`config.mk`:
```
export PLATFORM = asap7
export DESIGN_NAME = fetch_exc_stage_flat
export DESIGN_NICKNAME = d
export VERILOG_FILES = /design/src/rtl/fetch_exc_stage_if.sv /design/src/rtl/fetch_exc_stage.sv /design/src/flat_wrapper.sv
export SDC_FILE = /design/constraint.sdc
export NUM_CORES = 1
export LEC_CHECK = 0
export BUFFER_PORTS_ARGS = -buffer_cell BUFx2_ASAP7_75t_R
export CAP_MARGIN = 20
export CORE_MARGIN = 2
export CORE_UTILIZATION = 40
export CORNER = TC
export DETAILED_ROUTE_END_ITERATION = 7
export PLACE_DENSITY = 0.75
export SLEW_MARGIN = 0
export SYNTH_ARGS = -nofsm -noshare
export SYNTH_HDL_FRONTEND = slang
export SYNTH_SLANG_ARGS = --single-unit
```
`constraint.sdc`:
```
# times in ps, capacitances in fF
create_clock -name clk -period 550 [get_ports clk]
set_clock_uncertainty 10 [all_clocks]
set_input_delay 55 -clock clk [delete_from_list [all_inputs] [get_ports clk]]
set_output_delay 55 -clock clk [all_outputs]
set_load 10 [all_outputs]
```
`src/rtl/fetch_exc_stage_if.sv`:
```
// rtl/fetch_exc_stage_if.sv - fetch/decode exception stage bus bundle
//
// Groups the fetch-side inputs, the kill strobe and the registered D-stage,
// BadVAddr and fault-counter outputs of fetch_exc_stage.
//   master : drives pc_f/valid_f/bd_f/stall/flush/clr_bad, observes the rest
//   slave  : the stage itself
interface fetch_exc_stage_if #(
  parameter int unsigned ADDR_W = 32,
  parameter int unsigned EXC_W  = 5,
  parameter int unsigned CNT_W  = 8
);
  logic [ADDR_W-1:0] pc_f;
  logic              valid_f;
  logic              bd_f;
  logic              stall;
  logic              flush;
  logic              clr_bad;
  logic              kill_f;
  logic [EXC_W-1:0]  exc_code_d;
  logic [ADDR_W-1:0] pc_d;
  logic              bd_d;
  logic              valid_d;
  logic [ADDR_W-1:0] badvaddr;
  logic              badvaddr_valid;
  logic [CNT_W-1:0]  fault_cnt;

  modport master (
    output pc_f, valid_f, bd_f, stall, flush, clr_bad,
    input  kill_f, exc_code_d, pc_d, bd_d, valid_d, badvaddr, badvaddr_valid, fault_cnt
  );

  modport slave (
    input  pc_f, valid_f, bd_f, stall, flush, clr_bad,
    output kill_f, exc_code_d, pc_d, bd_d, valid_d, badvaddr, badvaddr_valid, fault_cnt
  );
endinterface

```
`src/rtl/fetch_exc_stage.sv`:
```
// rtl/fetch_exc_stage.sv - fetch address-error check with F/D register, BadVAddr capture and fault counter
//
// Ports:
//   clk   : rising-edge clock
//   reset : asynchronous active-high reset
//   bus   : fetch_exc_stage_if.slave
//           in  pc_f, valid_f, bd_f, stall, flush, clr_bad
//           out kill_f (combinational), exc_code_d, pc_d, bd_d, valid_d,
//               badvaddr, badvaddr_valid, fault_cnt
module fetch_exc_stage #(
  parameter int unsigned        ADDR_W     = 32,
  parameter logic [ADDR_W-1:0]  TEXT_BASE  = ADDR_W'(32'h0000_3000),
  parameter logic [ADDR_W-1:0]  TEXT_LIMIT = ADDR_W'(32'h0000_4ffc),
  parameter int unsigned        ALIGN_BITS = 2,
  parameter int unsigned        EXC_W      = 5,
  parameter logic [EXC_W-1:0]   CODE_ADEL  = EXC_W'(4),
  parameter int unsigned        CNT_W      = 8
) (
  input  logic           clk,
  input  logic           reset,
  fetch_exc_stage_if.slave bus
);

  logic              misalign;
  logic              aderr;
  logic              fault_f;
  logic              load;

  logic [EXC_W-1:0]  exc_code_q, exc_code_d;
  logic [ADDR_W-1:0] pc_q, pc_d;
  logic              bd_q, bd_d;
  logic              valid_q, valid_d;
  logic [ADDR_W-1:0] badvaddr_q, badvaddr_d;
  logic              badvaddr_valid_q, badvaddr_valid_d;
  logic [CNT_W-1:0]  fault_cnt_q, fault_cnt_d;

  // A zero-width alignment field cannot be sliced, so the check is
  // removed entirely when ALIGN_BITS is 0.
  generate
    if (ALIGN_BITS > 0) begin : g_align
      assign misalign = |bus.pc_f[ALIGN_BITS-1:0];
    end else begin : g_no_align
      assign misalign = 1'b0;
    end
  endgenerate

  assign aderr   = (bus.pc_f < TEXT_BASE) | (bus.pc_f > TEXT_LIMIT) | misalign;
  assign fault_f = aderr & bus.valid_f;
  assign load    = ~bus.flush & ~bus.stall;

  always_comb begin
    exc_code_d       = exc_code_q;
    pc_d             = pc_q;
    bd_d             = bd_q;
    valid_d          = valid_q;
    badvaddr_d       = badvaddr_q;
    badvaddr_valid_d = badvaddr_valid_q;
    fault_cnt_d      = fault_cnt_q;

    // flush outranks stall; stall simply leaves the defaults (hold).
    if (bus.flush) begin
      exc_code_d = '0;
      pc_d       = '0;
      bd_d       = 1'b0;
      valid_d    = 1'b0;
    end else if (load) begin
      exc_code_d = fault_f ? CODE_ADEL : '0;
      pc_d       = bus.pc_f;
      bd_d       = bus.bd_f & bus.valid_f;
      valid_d    = bus.valid_f;
    end

    // First fault since the last clear wins; a clear in the same cycle as a
    // capturing load re-arms and captures in one step.
    if (load && fault_f && (!badvaddr_valid_q || bus.clr_bad)) begin
      badvaddr_d       = bus.pc_f;
      badvaddr_valid_d = 1'b1;
    end else if (bus.clr_bad && !(load && fault_f)) begin
      badvaddr_valid_d = 1'b0;
    end

    if (load && fault_f && (fault_cnt_q != {CNT_W{1'b1}})) begin
      fault_cnt_d = fault_cnt_q + CNT_W'(1);
    end
  end

  always_ff @(posedge clk or posedge reset) begin
    if (reset) begin
      exc_code_q       <= '0;
      pc_q             <= '0;
      bd_q             <= 1'b0;
      valid_q          <= 1'b0;
      badvaddr_q       <= '0;
      badvaddr_valid_q <= 1'b0;
      fault_cnt_q      <= '0;
    end else begin
      exc_code_q       <= exc_code_d;
      pc_q             <= pc_d;
      bd_q             <= bd_d;
      valid_q          <= valid_d;
      badvaddr_q       <= badvaddr_d;
      badvaddr_valid_q <= badvaddr_valid_d;
      fault_cnt_q      <= fault_cnt_d;
    end
  end

  assign bus.kill_f         = fault_f;
  assign bus.exc_code_d     = exc_code_q;
  assign bus.pc_d           = pc_q;
  assign bus.bd_d           = bd_q;
  assign bus.valid_d        = valid_q;
  assign bus.badvaddr       = badvaddr_q;
  assign bus.badvaddr_valid = badvaddr_valid_q;
  assign bus.fault_cnt      = fault_cnt_q;

endmodule

```
`src/flat_wrapper.sv`:
```
// flat-port wrapper written by rule: the top's interface ports become plain ports
module fetch_exc_stage_flat 
#(
  parameter int unsigned        ADDR_W     = 32,
  parameter logic [ADDR_W-1:0]  TEXT_BASE  = ADDR_W'(32'h0000_3000),
  parameter logic [ADDR_W-1:0]  TEXT_LIMIT = ADDR_W'(32'h0000_4ffc),
  parameter int unsigned        ALIGN_BITS = 2,
  parameter int unsigned        EXC_W      = 5,
  parameter logic [EXC_W-1:0]   CODE_ADEL  = EXC_W'(4),
  parameter int unsigned        CNT_W      = 8
)
  (clk, reset, bus_pc_f, bus_valid_f, bus_bd_f, bus_stall, bus_flush, bus_clr_bad, bus_kill_f, bus_exc_code_d, bus_pc_d, bus_bd_d, bus_valid_d, bus_badvaddr, bus_badvaddr_valid, bus_fault_cnt);
  fetch_exc_stage_if #(.ADDR_W(ADDR_W), .EXC_W(EXC_W), .CNT_W(CNT_W)) bus_i ();
  input  logic clk;
  input  logic reset;
  input wire logic [$bits(bus_i.pc_f)-1:0] bus_pc_f;
  input wire logic [$bits(bus_i.valid_f)-1:0] bus_valid_f;
  input wire logic [$bits(bus_i.bd_f)-1:0] bus_bd_f;
  input wire logic [$bits(bus_i.stall)-1:0] bus_stall;
  input wire logic [$bits(bus_i.flush)-1:0] bus_flush;
  input wire logic [$bits(bus_i.clr_bad)-1:0] bus_clr_bad;
  output wire logic [$bits(bus_i.kill_f)-1:0] bus_kill_f;
  output wire logic [$bits(bus_i.exc_code_d)-1:0] bus_exc_code_d;
  output wire logic [$bits(bus_i.pc_d)-1:0] bus_pc_d;
  output wire logic [$bits(bus_i.bd_d)-1:0] bus_bd_d;
  output wire logic [$bits(bus_i.valid_d)-1:0] bus_valid_d;
  output wire logic [$bits(bus_i.badvaddr)-1:0] bus_badvaddr;
  output wire logic [$bits(bus_i.badvaddr_valid)-1:0] bus_badvaddr_valid;
  output wire logic [$bits(bus_i.fault_cnt)-1:0] bus_fault_cnt;
  assign bus_i.pc_f = bus_pc_f;
  assign bus_i.valid_f = bus_valid_f;
  assign bus_i.bd_f = bus_bd_f;
  assign bus_i.stall = bus_stall;
  assign bus_i.flush = bus_flush;
  assign bus_i.clr_bad = bus_clr_bad;
  assign bus_kill_f = bus_i.kill_f;
  assign bus_exc_code_d = bus_i.exc_code_d;
  assign bus_pc_d = bus_i.pc_d;
  assign bus_bd_d = bus_i.bd_d;
  assign bus_valid_d = bus_i.valid_d;
  assign bus_badvaddr = bus_i.badvaddr;
  assign bus_badvaddr_valid = bus_i.badvaddr_valid;
  assign bus_fault_cnt = bus_i.fault_cnt;
  fetch_exc_stage #(.ADDR_W(ADDR_W), .TEXT_BASE(TEXT_BASE), .TEXT_LIMIT(TEXT_LIMIT), .ALIGN_BITS(ALIGN_BITS), .EXC_W(EXC_W), .CODE_ADEL(CODE_ADEL), .CNT_W(CNT_W)) u_core (.clk(clk), .reset(reset), .bus(bus_i));
endmodule
```
# --- Yosys cells after proc, flatten, opt, wreduce, memory -nomap -nowiden ---
# Index checks and enable logic that the tools add are counted.
# W data, S select, Z words.
totals:
  in_bits: 39
  ram_bits: 0
  output_inout_bits: 81
  regBits: 80
  mem_bits_ro: 0
  n_memories: 0
  latch_bits: 0
op_classes:
  shift: 0
  bitwise_logic: 7
  n_lt_le_gt_ge: 2
  n_mux: 11
  div: 0
  addsub: 1
  eq_ne: 1
  reduce_logical: 10
  mul: 0
ops:
  columns: ["op", "count"]
  rows:
  - ["$mux W32", 2]
  - ["$gt A32 B15 Y1 const B", 1]
  - ["$lt A32 B14 Y1 const B", 1]
  - ["$mux W5", 2]
  - ["$add A8 B1 Y8 const B", 1]
  - ["$ne A8 B8 Y1 const B", 1]
  - ["$mux W1", 6]
  - ["$logic_and A1 B1 Y1", 4]
  - ["$reduce_bool A2 Y1", 2]
  - ["$and A1 B1 Y1", 3]
  - ["$mux W3", 1]
  - ["$logic_not A1 Y1", 2]
  - ["$not A1 Y1", 2]
  - ["$or A1 B1 Y1", 2]
  - ["$reduce_or A2 Y1", 1]
  - ["$logic_or A1 B1 Y1", 1]

# --- Logic depth before layout (Yosys ltp) ---
# Gate-level depths: netlist (run 1).
depth:
  depth_word: 9
  depth_mapped: 6
  mapped_depth_nobuf: 5

# --- Worst setup path before layout (run 1) ---
# Ideal clock, no wire load.
synth_path:
  path_kind: "input -> output"
  from: "input bus_pc_f[17]"
  to: "output bus_kill_f"
  setup_slack_ps: 227.0
  path_stages: 5
  arrival_ps: 258.0
  cell_sequence: "OR4x1 -> OR5x1 -> AOI211x1 -> BUFx2 -> NOR2x1"
synth_between:
  elab_chain_len: 4
synth_rtl:
  columns: ["element", "line_no", "rtl"]
  rows:
  - ["from (decl)", "flat_wrapper.sv:16", "input wire logic [$bits(bus_i.pc_f)-1:0] bus_pc_f;"]
  - ["$lt A32 B14 Y1 or $gt A32 B15 Y1 (tied branches)", "fetch_exc_stage.sv:47", "assign aderr = (bus.pc_f < TEXT_BASE) | (bus.pc_f > TEXT_LIMIT) | misalign;"]
  - ["$or A1 B1 Y1 * (2 in a row)", "fetch_exc_stage.sv:47", null]
  - ["$and A1 B1 Y1 *", "fetch_exc_stage.sv:48", "assign fault_f = aderr & bus.valid_f;"]
  - ["to (decl)", "flat_wrapper.sv:22", "output wire logic [$bits(bus_i.kill_f)-1:0] bus_kill_f;"]
# Every way passes the cells marked *; elsewhere a longest branch is shown, timed or not.

# --- Worst setup path in the final report (run 1) ---
# Ends and elaborated chain as after synthesis.

==> flow_summary.ini, run 1 <==
[global_routing]
m3_usage_pct = 13.2
grt_usage_pct = 6.88
grt_pass1_wl_um = 2110
grt_max_degree = 53
grt_pass1_vias = 3854
overflow = 0
grt-busiest-layer = M2
gr-usage-m2_pct = 14.9
use_m4_pct = 3.06

[run]
maxCapViolations = 0

[sta]
setup-violations-final = 0
tightest_slew_ps = 243
maxSlewViolCount = 0
slew_headroom_pct = 24.1
period_minus_slack_ps = 378
rsz0062_at_grt = false
finalHoldViolCount = 0
fmax_mhz = 2640
finalCritPeriodShare_pct = 68.8
timing.final.ws_setup_ps = 172
finalSetupTns_ps = 0

[placed_design]
place_congestion = 0.558
place_ws_ps = 168
hpwlAfterDp_um = 1020
portBuffers = 115

[clocking]
cts_setup_buffers = 0
cts_sinks = 76
clkSlewWorstSetupHoldPaths_ps = 23
tritoncts = built
cts_root_buffer = BUFx4
numCtsBuffers = 9
cts-htree-levels = 3
post_cts_resized = 0
cts_buffer_depth = 2
clock_latency_ps = 62

[worst_setup_path]
cp.buffers_inverters = 3
cp.required_ps = 485
path_depth = 7
crit_fanout = 41
startpoint_type = input port
arrival_ps = 313
crit_type = input port to primary output
r2r-end = u_core.bus.badvaddr[29]
crit_top_cell = BUFx2
cp-end-kind = primary output
reg2reg_from = u_core.bus.badvaddr_valid
cp_cell_sequence = BUFx2, OR4x1, OR5x1, AOI211x1, BUFx3, NOR2x1, BUFx2
cpMaxStageDelayCell = BUFx3
r2r_slack_ps = 250
cpPeakStageDelay_ps = 56
cp_top_family = buffers and inverters
worstRegToRegCells = 4

[die]
io_pins = 120
num_rows = 42
die_area_um2 = 242
fp.coreArea_um2 = 130
fp.dieH_um = 15.6
fp.dieW_um = 15.6
start_util_pct = 41.1

[power]
peakVddDrop_mv = 2.24
powerDensity_nw_per_um2 = 6950
p_leak_nw = 47.0

[outcome]
status = completed

[detailed_routing]
vias_per_cell = 6.19
wl_per_cell_um = 2.09
dr.pass1.iters = 4
ant_nets = 0
route.detailed.drc = 0
drtIter0Drc = 134
finalWirelength_um = 1380
vias = 4078

[final_layout]
drive_gt1_share_pct = 43.0
regArea_um2 = 28.8
antenna_cells = 0
fin_nets = 609
multi_input_area_um2 = 19.1
area_delta_synth_final_pct = 27.6
fillCellCount = 749
fin_util_pct = 52.4

[worst_hold_path]
hold_depth = 3
min_path_type = input port to register
min_to = u_core.bus.badvaddr_valid
hold_start = bus_clr_bad

[synthesis]
syn_avg_cell_area_um2 = 0.139
yosysUniqueCellTypes = 21
yosys-top-cells-area = DFFASRHQNx1 54%, AND2x2 9.7%, INVx1 6.7%, OR3x1 6.6%, OA21x2 6.3%
syn_inst = 384
syn_area_um2 = 53.4
ys_seq_area_share_pct = 54.0
yosys_warnings = 1
synth_top_area_share_pct = 54.0
synth_seq_cells = 76
yosys.area.top_type = DFFASRHQNx1
sequential cells by signal (all words and copies together), names as in the netlist:
register	flops
u_core.bus.badvaddr	32
u_core.bus.pc_d	32
u_core.bus.fault_cnt	8
u_core.bus.badvaddr_valid	1
u_core.bus.bd_d	1
u_core.bus.exc_code_d	1
u_core.bus.valid_d	1
worst min-delay path: stages:
cell and delay [ps]:
BUFx2 14, BUFx2 18, OAI21x1 9
placed cells by master (no fill, tap or decap):
cell,n
XNOR2x2,7
INVx3,2
AOI211x1,1
NAND2x1,1
BUFx2,117
OA21x2,33
OAI21x1,2
OR3x1,40
OA211x2,4
NAND3x1,1
BUFx4,9
INVx2,1
TIEHIx1,76
INVx1,81
AO21x1,29
OR4x1,11
AO22x1,1
INVx4,1
BUFx8,3
DFFASRHQNx1,76
BUFx3,5
TIELOx1,4
AND2x2,59
OR5x1,2
OR2x2,6
NOR2x1,3
how the worst max path moves through the flow:
stage / startpoint / endpoint / slack, ps
floorplan: bus_pc_f[17] / bus_kill_f / 227
global placement: bus_pc_f[17] / bus_kill_f / 171
detailed placement: bus_pc_f[17] / bus_kill_f / 168
CTS: bus_pc_f[17] / bus_kill_f / 167
global route: bus_pc_f[19] / bus_kill_f / 162
finish: bus_pc_f[17] / bus_kill_f / 172
cell usage after synthesis, drive strengths merged:
library cell,count
BUF,24
AO22,1
AO21,29
OA211,4
OA21,33
INV,82
TIEHI,1
OR5,2
NOR2,3
AOI211,1
OR2,6
TIELO,1
DFFASRHQN,76
OR4,11
XNOR2,7
OAI21,2
NAND3,1
OR3,40
AND2,59
NAND2,1
metrics by stage:
step	hold slack [ps]	cells	total power, mW	cell area, um^2
6_report	6.98	659	0.473	68.1
5_1_grt	2.95	659	0.489	68.1
4_1_cts	5.19	659	0.477	68.1
3_5_place_dp	47.4	642	0.371	66.3
3_3_place_gp	46.8	642	0.369	66.3
2_1_floorplan	41.8	462	0.328	56.8
final cells by class:
type / instances / area share (%)
Sequential cell: 76 / 42.3
Clock inverter: 3 / 0.343
Tie cell: 80 / 5.14
Tap cell: 84 / 3.60
Timing Repair Buffer: 121 / 13.1
Multi-Input combinational cell: 200 / 28.0
Inverter: 82 / 5.29
Clock buffer: 13 / 2.23
cells by family (layout without fill, tap and decap cells):
kind of cell	count (synthesis)	count (layout)	share of synthesized area (%)
DFF	76	76	54.0
and+or+nand+nor	123	123	20.7
buffers and inverters	106	219	10.1
xor gates and xnor gates	7	7	2.10
AOI/OAI and AO/OA	70	70	13.0
other	2	80	0.164
report_power, final:
| group | switching, mW | leakage (nW) | internal (mW) |
|---|---|---|---|
| clock | 0.0561 | 2.11 | 0.0516 |
| sequential | 0.0104 | 12.9 | 0.158 |
| combinational | 0.138 | 31.9 | 0.0592 |
what timing repair did:
action / in CTS / in global routing
hold buffers: 1 / 0
endpoints found under the setup margin: 0 / 0
endpoints found under the hold margin: 1 / 0
layer usage:
metal / part of all wire (%) / wire length (um) / up-vias
M7: 0 / 0 / -
M6: 0 / 0 / 0
M5: 5.0 / 69 / 0
M4: 12 / 167 / 71
M3: 46 / 639 / 335
M2: 36 / 499 / 2188
M1: - / - / 1484
Power figures use the tool's default switching activity.
==> run 2, diff against run 1 <==
PLACE_DENSITY = 0.77   (was 0.75)
clock period = 330 ps   (was 550 ps; I/O delays follow)
==> flow_summary.ini, run 2 (synthesis results as in run 1) <==
[detailed_routing]
finalWirelength_um = 1400
wl_per_cell_um = 1.98
drtIter0Drc = 124
vias = 4268
vias_per_cell = 6.03
route.detailed.drc = 0
dr.pass1.iters = 4
ant_nets = 0

[clocking]
clkSlewWorstSetupHoldPaths_ps = 23
clock_latency_ps = 63
cts_buffer_depth = 2
tritoncts = built
cts_root_buffer = BUFx4
cts-htree-levels = 3
numCtsBuffers = 9
cts_sinks = 76

[sta]
tightest_slew_ps = 89.9
finalSetupTns_ps = 0
setup-violations-final = 0
maxSlewViolCount = 0
finalCritPeriodShare_pct = 95.5
slew_headroom_pct = 71.9
fmax_mhz = 3170
rsz0062_at_grt = false
finalHoldViolCount = 0
period_minus_slack_ps = 315

[placed_design]
portBuffers = 115
hpwlAfterDp_um = 1040
place_congestion = 0.549
dpl-instance-area_um2 = 67.0

[die]
fp.dieH_um = 15.6
die_area_um2 = 242
fp.coreArea_um2 = 130
io_pins = 120
num_rows = 42
fp.dieW_um = 15.6
start_util_pct = 41.1

[worst_hold_path]
min_path_type = input port to async pin

[final_layout]
final_common_cell = BUFx2
area_delta_synth_final_pct = 35.5
fin_nets = 658
design_area_um2 = 72.3
fillCellCount = 704
drive_gt1_share_pct = 47.4
final_cell_mix = 155 x BUFx2, 81 x INVx1, 76 x DFFASRHQNx1, 76 x TIEHIx1, 59 x AND2x2
antenna_cells = 0

[outcome]
status = completed

[global_routing]
grt_usage_pct = 7.00
grt-busiest-layer = M2
grt_pass1_wl_um = 2150
use_m4_pct = 2.95
grt_pass1_vias = 4002
m3_usage_pct = 14.0
overflow = 0
grt_max_degree = 63
gr-usage-m2_pct = 14.3

[worst_setup_path]
crit_fanout = 6
cp.required_ps = 287
crit_type = input port to primary output
arrival_ps = 272
cp-end-kind = primary output
startpoint_type = input port

[run]
maxCapViolations = 0

[power]
p_leak_nw = 52.4
powerDensity_nw_per_um2 = 11300
peakVddDrop_mv = 4.29
==> run 2: cell count changes in the layout (fill, tap and decap cells not counted), sizes merged <==
cell,before,now
BUF,134,184
INV,85,84
==> run 2: through the flow <==
stage	power (mW)	hold slack [ps]	instances	setup WS (ps)	util, %
final	0.818	1.97	708	14.8	55.7
after floorplan	0.546	19.8	462	51.0	-
after detailed placement	0.618	38.2	648	18.9	51.6
after global placement	0.616	38.0	648	24.6	51.6
after global routing	0.843	0.0524	708	5.96	55.7
after CTS	0.824	0.00912	702	5.08	55.3
==> run 2: cell type report <==
| cell class | count | area, um^2 | share of cell area, % |
|---|---|---|---|
| flip-flops and latches | 76 | 28.8 | 39.9 |
| multi-input cells | 200 | 19.1 | 26.4 |
| repair buffers | 170 | 12.8 | 17.8 |
| inverters | 82 | 3.60 | 4.98 |
| tie cells | 80 | 3.50 | 4.84 |
| well taps | 84 | 2.45 | 3.39 |
| clock buffers | 14 | 1.85 | 2.56 |
| clock inverters | 2 | 0.146 | 0.202 |
==> run 2: what timing repair did <==
| item | in CTS | in global routing |
|---|---|---|
| endpoints found under the setup margin | 0 | 1 |
| hold buffers | 38 | 2 |
| endpoints found under the hold margin | 66 | 2 |
| setup buffers | 0 | 4 |
| resized for setup | 0 | 0 |
==> run 2: layer usage <==
metal | share of wire (%) | vias up | wire [um]
M7 | 0 | - | 0
M6 | 0 | 0 | 0
M5 | 5.5 | 0 | 77
M4 | 11 | 78 | 153
M3 | 47 | 315 | 657
M2 | 37 | 2293 | 514
M1 | - | 1582 | -
==> run 2: power by group <==
part	leakage, nW	internal, mW	switching [mW]
sequential	12.9	0.263	0.0175
clock	2.56	0.107	0.0925
combinational	36.9	0.105	0.232
total	52.4	0.476	0.342
==> run 2: critical path, cell delays in order <==
cell      delay (ps)
BUFx2             15
BUFx2             21
OR4x1             38
OR5x1             54
AOI211x1          32
BUFx6f            28
NOR2x1            10
BUFx2             37
==> run 2: path summary, 6_finish.rpt <==
path | start | to | slack (ps) | cells after the start
max in group asynchronous | reset | u_core.bus.pc_d[25] | 218 | 5
max reg2reg | u_core.bus.fault_cnt[0] | u_core.bus.fault_cnt[3] | 60 | 5
min | reset | u_core.bus.pc_d[4] | 2 | 4
min in group clk | bus_valid_f | u_core.bus.valid_d | 5 | 3
max | bus_pc_f[22] | bus_kill_f | 15 | 8
min reg2reg | u_core.bus.fault_cnt[7] | u_core.bus.fault_cnt[7] | 51 | 1
==> run 3, diff against run 2 <==
CORE_UTILIZATION = 48   (was 40)
MAX_ROUTING_LAYER = M5   (was default)
PLACE_DENSITY = 0.88   (was 0.77)
==> flow_summary.ini, run 3 (synthesis results as in run 1) <==
[final_layout]
final_cell_mix = 171 x BUFx2, 81 x INVx1, 76 x DFFASRHQNx1, 76 x TIEHIx1, 59 x AND2x2
antenna_cells = 0
area_delta_synth_final_pct = 34.0
fin_nets = 659
design_area_um2 = 71.5
drive_gt1_share_pct = 47.5
final_common_cell = BUFx2
fillCellCount = 559

[global_routing]
grt_max_degree = 54
grt_pass1_wl_um = 2110
grt_pass1_vias = 4046
grt_usage_pct = 10.2
overflow = 0

[worst_setup_path]
startpoint_type = input port
worstRegToRegCells = 5
reg2reg_from = u_core.bus.fault_cnt[0]
cpPeakStageDelay_ps = 51
cp_cell_sequence = BUFx2, BUFx2, OR4x1, OR5x1, AOI211x1, BUFx6f, NOR2x1, BUFx2
cp-end-kind = primary output
arrival_ps = 279
crit_top_cell = BUFx2
crit_type = input port to primary output
cp.required_ps = 287
cpMaxStageDelayCell = OR5x1
r2r_slack_ps = 57
r2r-end = u_core.bus.fault_cnt[3]
crit_fanout = 13

[sta]
slew_headroom_pct = 64.8
setup-violations-final = 0
rsz0062_at_grt = false
tightest_slew_ps = 113
finalCritPeriodShare_pct = 97.6
maxSlewViolCount = 0
period_minus_slack_ps = 322
whs_ps = 6.06
finalSetupTns_ps = 0
timing.final.ws_setup_ps = 7.84
fmax_mhz = 3100
finalHoldViolCount = 0

[detailed_routing]
vias_per_cell = 6.15
wl_per_cell_um = 2.00
vias = 4309
dr.pass1.iters = 4
drtIter0Drc = 174
ant_nets = 0
finalWirelength_um = 1400
route.detailed.drc = 0

[die]
fp.dieW_um = 14.5
fp.dieH_um = 14.5
start_util_pct = 49.6
io_pins = 120
die_area_um2 = 211
num_rows = 38
fp.coreArea_um2 = 107

[worst_hold_path]
min_to = u_core.bus.pc_d[6]
hold_depth = 4
hold_start = bus_pc_f[6]
min_path_type = input port to register

[clocking]
clkSlewWorstSetupHoldPaths_ps = 39
clock_latency_ps = 66
cts-htree-levels = 3
cts_root_buffer = BUFx2
cts_buffer_depth = 2
numCtsBuffers = 9
cts_sinks = 76
post_cts_resized = 0
tritoncts = built

[power]
powerDensity_nw_per_um2 = 10900
peakVddDrop_mv = 5.67
p_leak_nw = 50.9
power.total_uw = 778

[placed_design]
place_ws_ps = 15.2
dpl-instance-area_um2 = 66.6
place_congestion = 0.650
portBuffers = 115
hpwlAfterDp_um = 1030

[outcome]
status = completed

[run]
maxCapViolations = 0
run 3: repair_timing:
item | CTS | global route
endpoints found under the setup margin | 0 | 1
setup buffers | 0 | 0
hold buffers | 41 | 5
endpoints found under the hold margin | 87 | 5
run 3: worst max path at each step:
stage,endpoint,from
2_1_floorplan,bus_kill_f,bus_pc_f[17]
4_1_cts,bus_kill_f,bus_pc_f[21]
6_report,bus_kill_f,bus_pc_f[30]
3_5_place_dp,u_core.bus.badvaddr[12],bus_pc_f[19]
3_3_place_gp,bus_kill_f,bus_pc_f[19]
5_1_grt,bus_kill_f,bus_pc_f[21]
run 3: critical path, delay by kind of cell:
family | cells | cell delay, ps
and+or+nand+nor | 3 | 101
AOI/OAI and AO/OA | 1 | 34
buffers and inverters | 4 | 107
run 3: where the power goes:
part / switching (mW) / total [mW] / internal, mW / leakage, nW
combinational: 0.234 / 0.340 / 0.106 / 36.3
sequential: 0.0182 / 0.280 / 0.262 / 12.9
clock: 0.0986 / 0.158 / 0.0593 / 1.66
total: 0.350 / 0.778 / 0.427 / 50.9
run 3: metrics by stage:
stage / cells / util (%)
2_1_floorplan: 462 / -
3_3_place_gp: 638 / 62.0
3_5_place_dp: 638 / 62.0
4_1_cts: 695 / 66.1
5_1_grt: 701 / 66.5
6_report: 701 / 66.5
run 3: final cells by class:
class	count	area, um^2	share of cell area, %
Timing Repair Buffer	171	12.8	17.9
Multi-Input combinational cell	200	19.1	26.7
Tap cell	76	2.22	3.10
Inverter	82	3.60	5.04
Clock buffer	11	1.06	1.49
Sequential cell	76	28.8	40.3
Clock inverter	5	0.394	0.551
Tie cell	80	3.50	4.89
run 3: metal layers:
metal  GRT usage [%]  up-vias  wire [um]
M5              3.29        0         84
M2              16.2     2292        472
M6                 -        0          0
M4              3.57       78        182
M7                 -        -          0
M1                 -     1584          -
M3              15.5      355        665
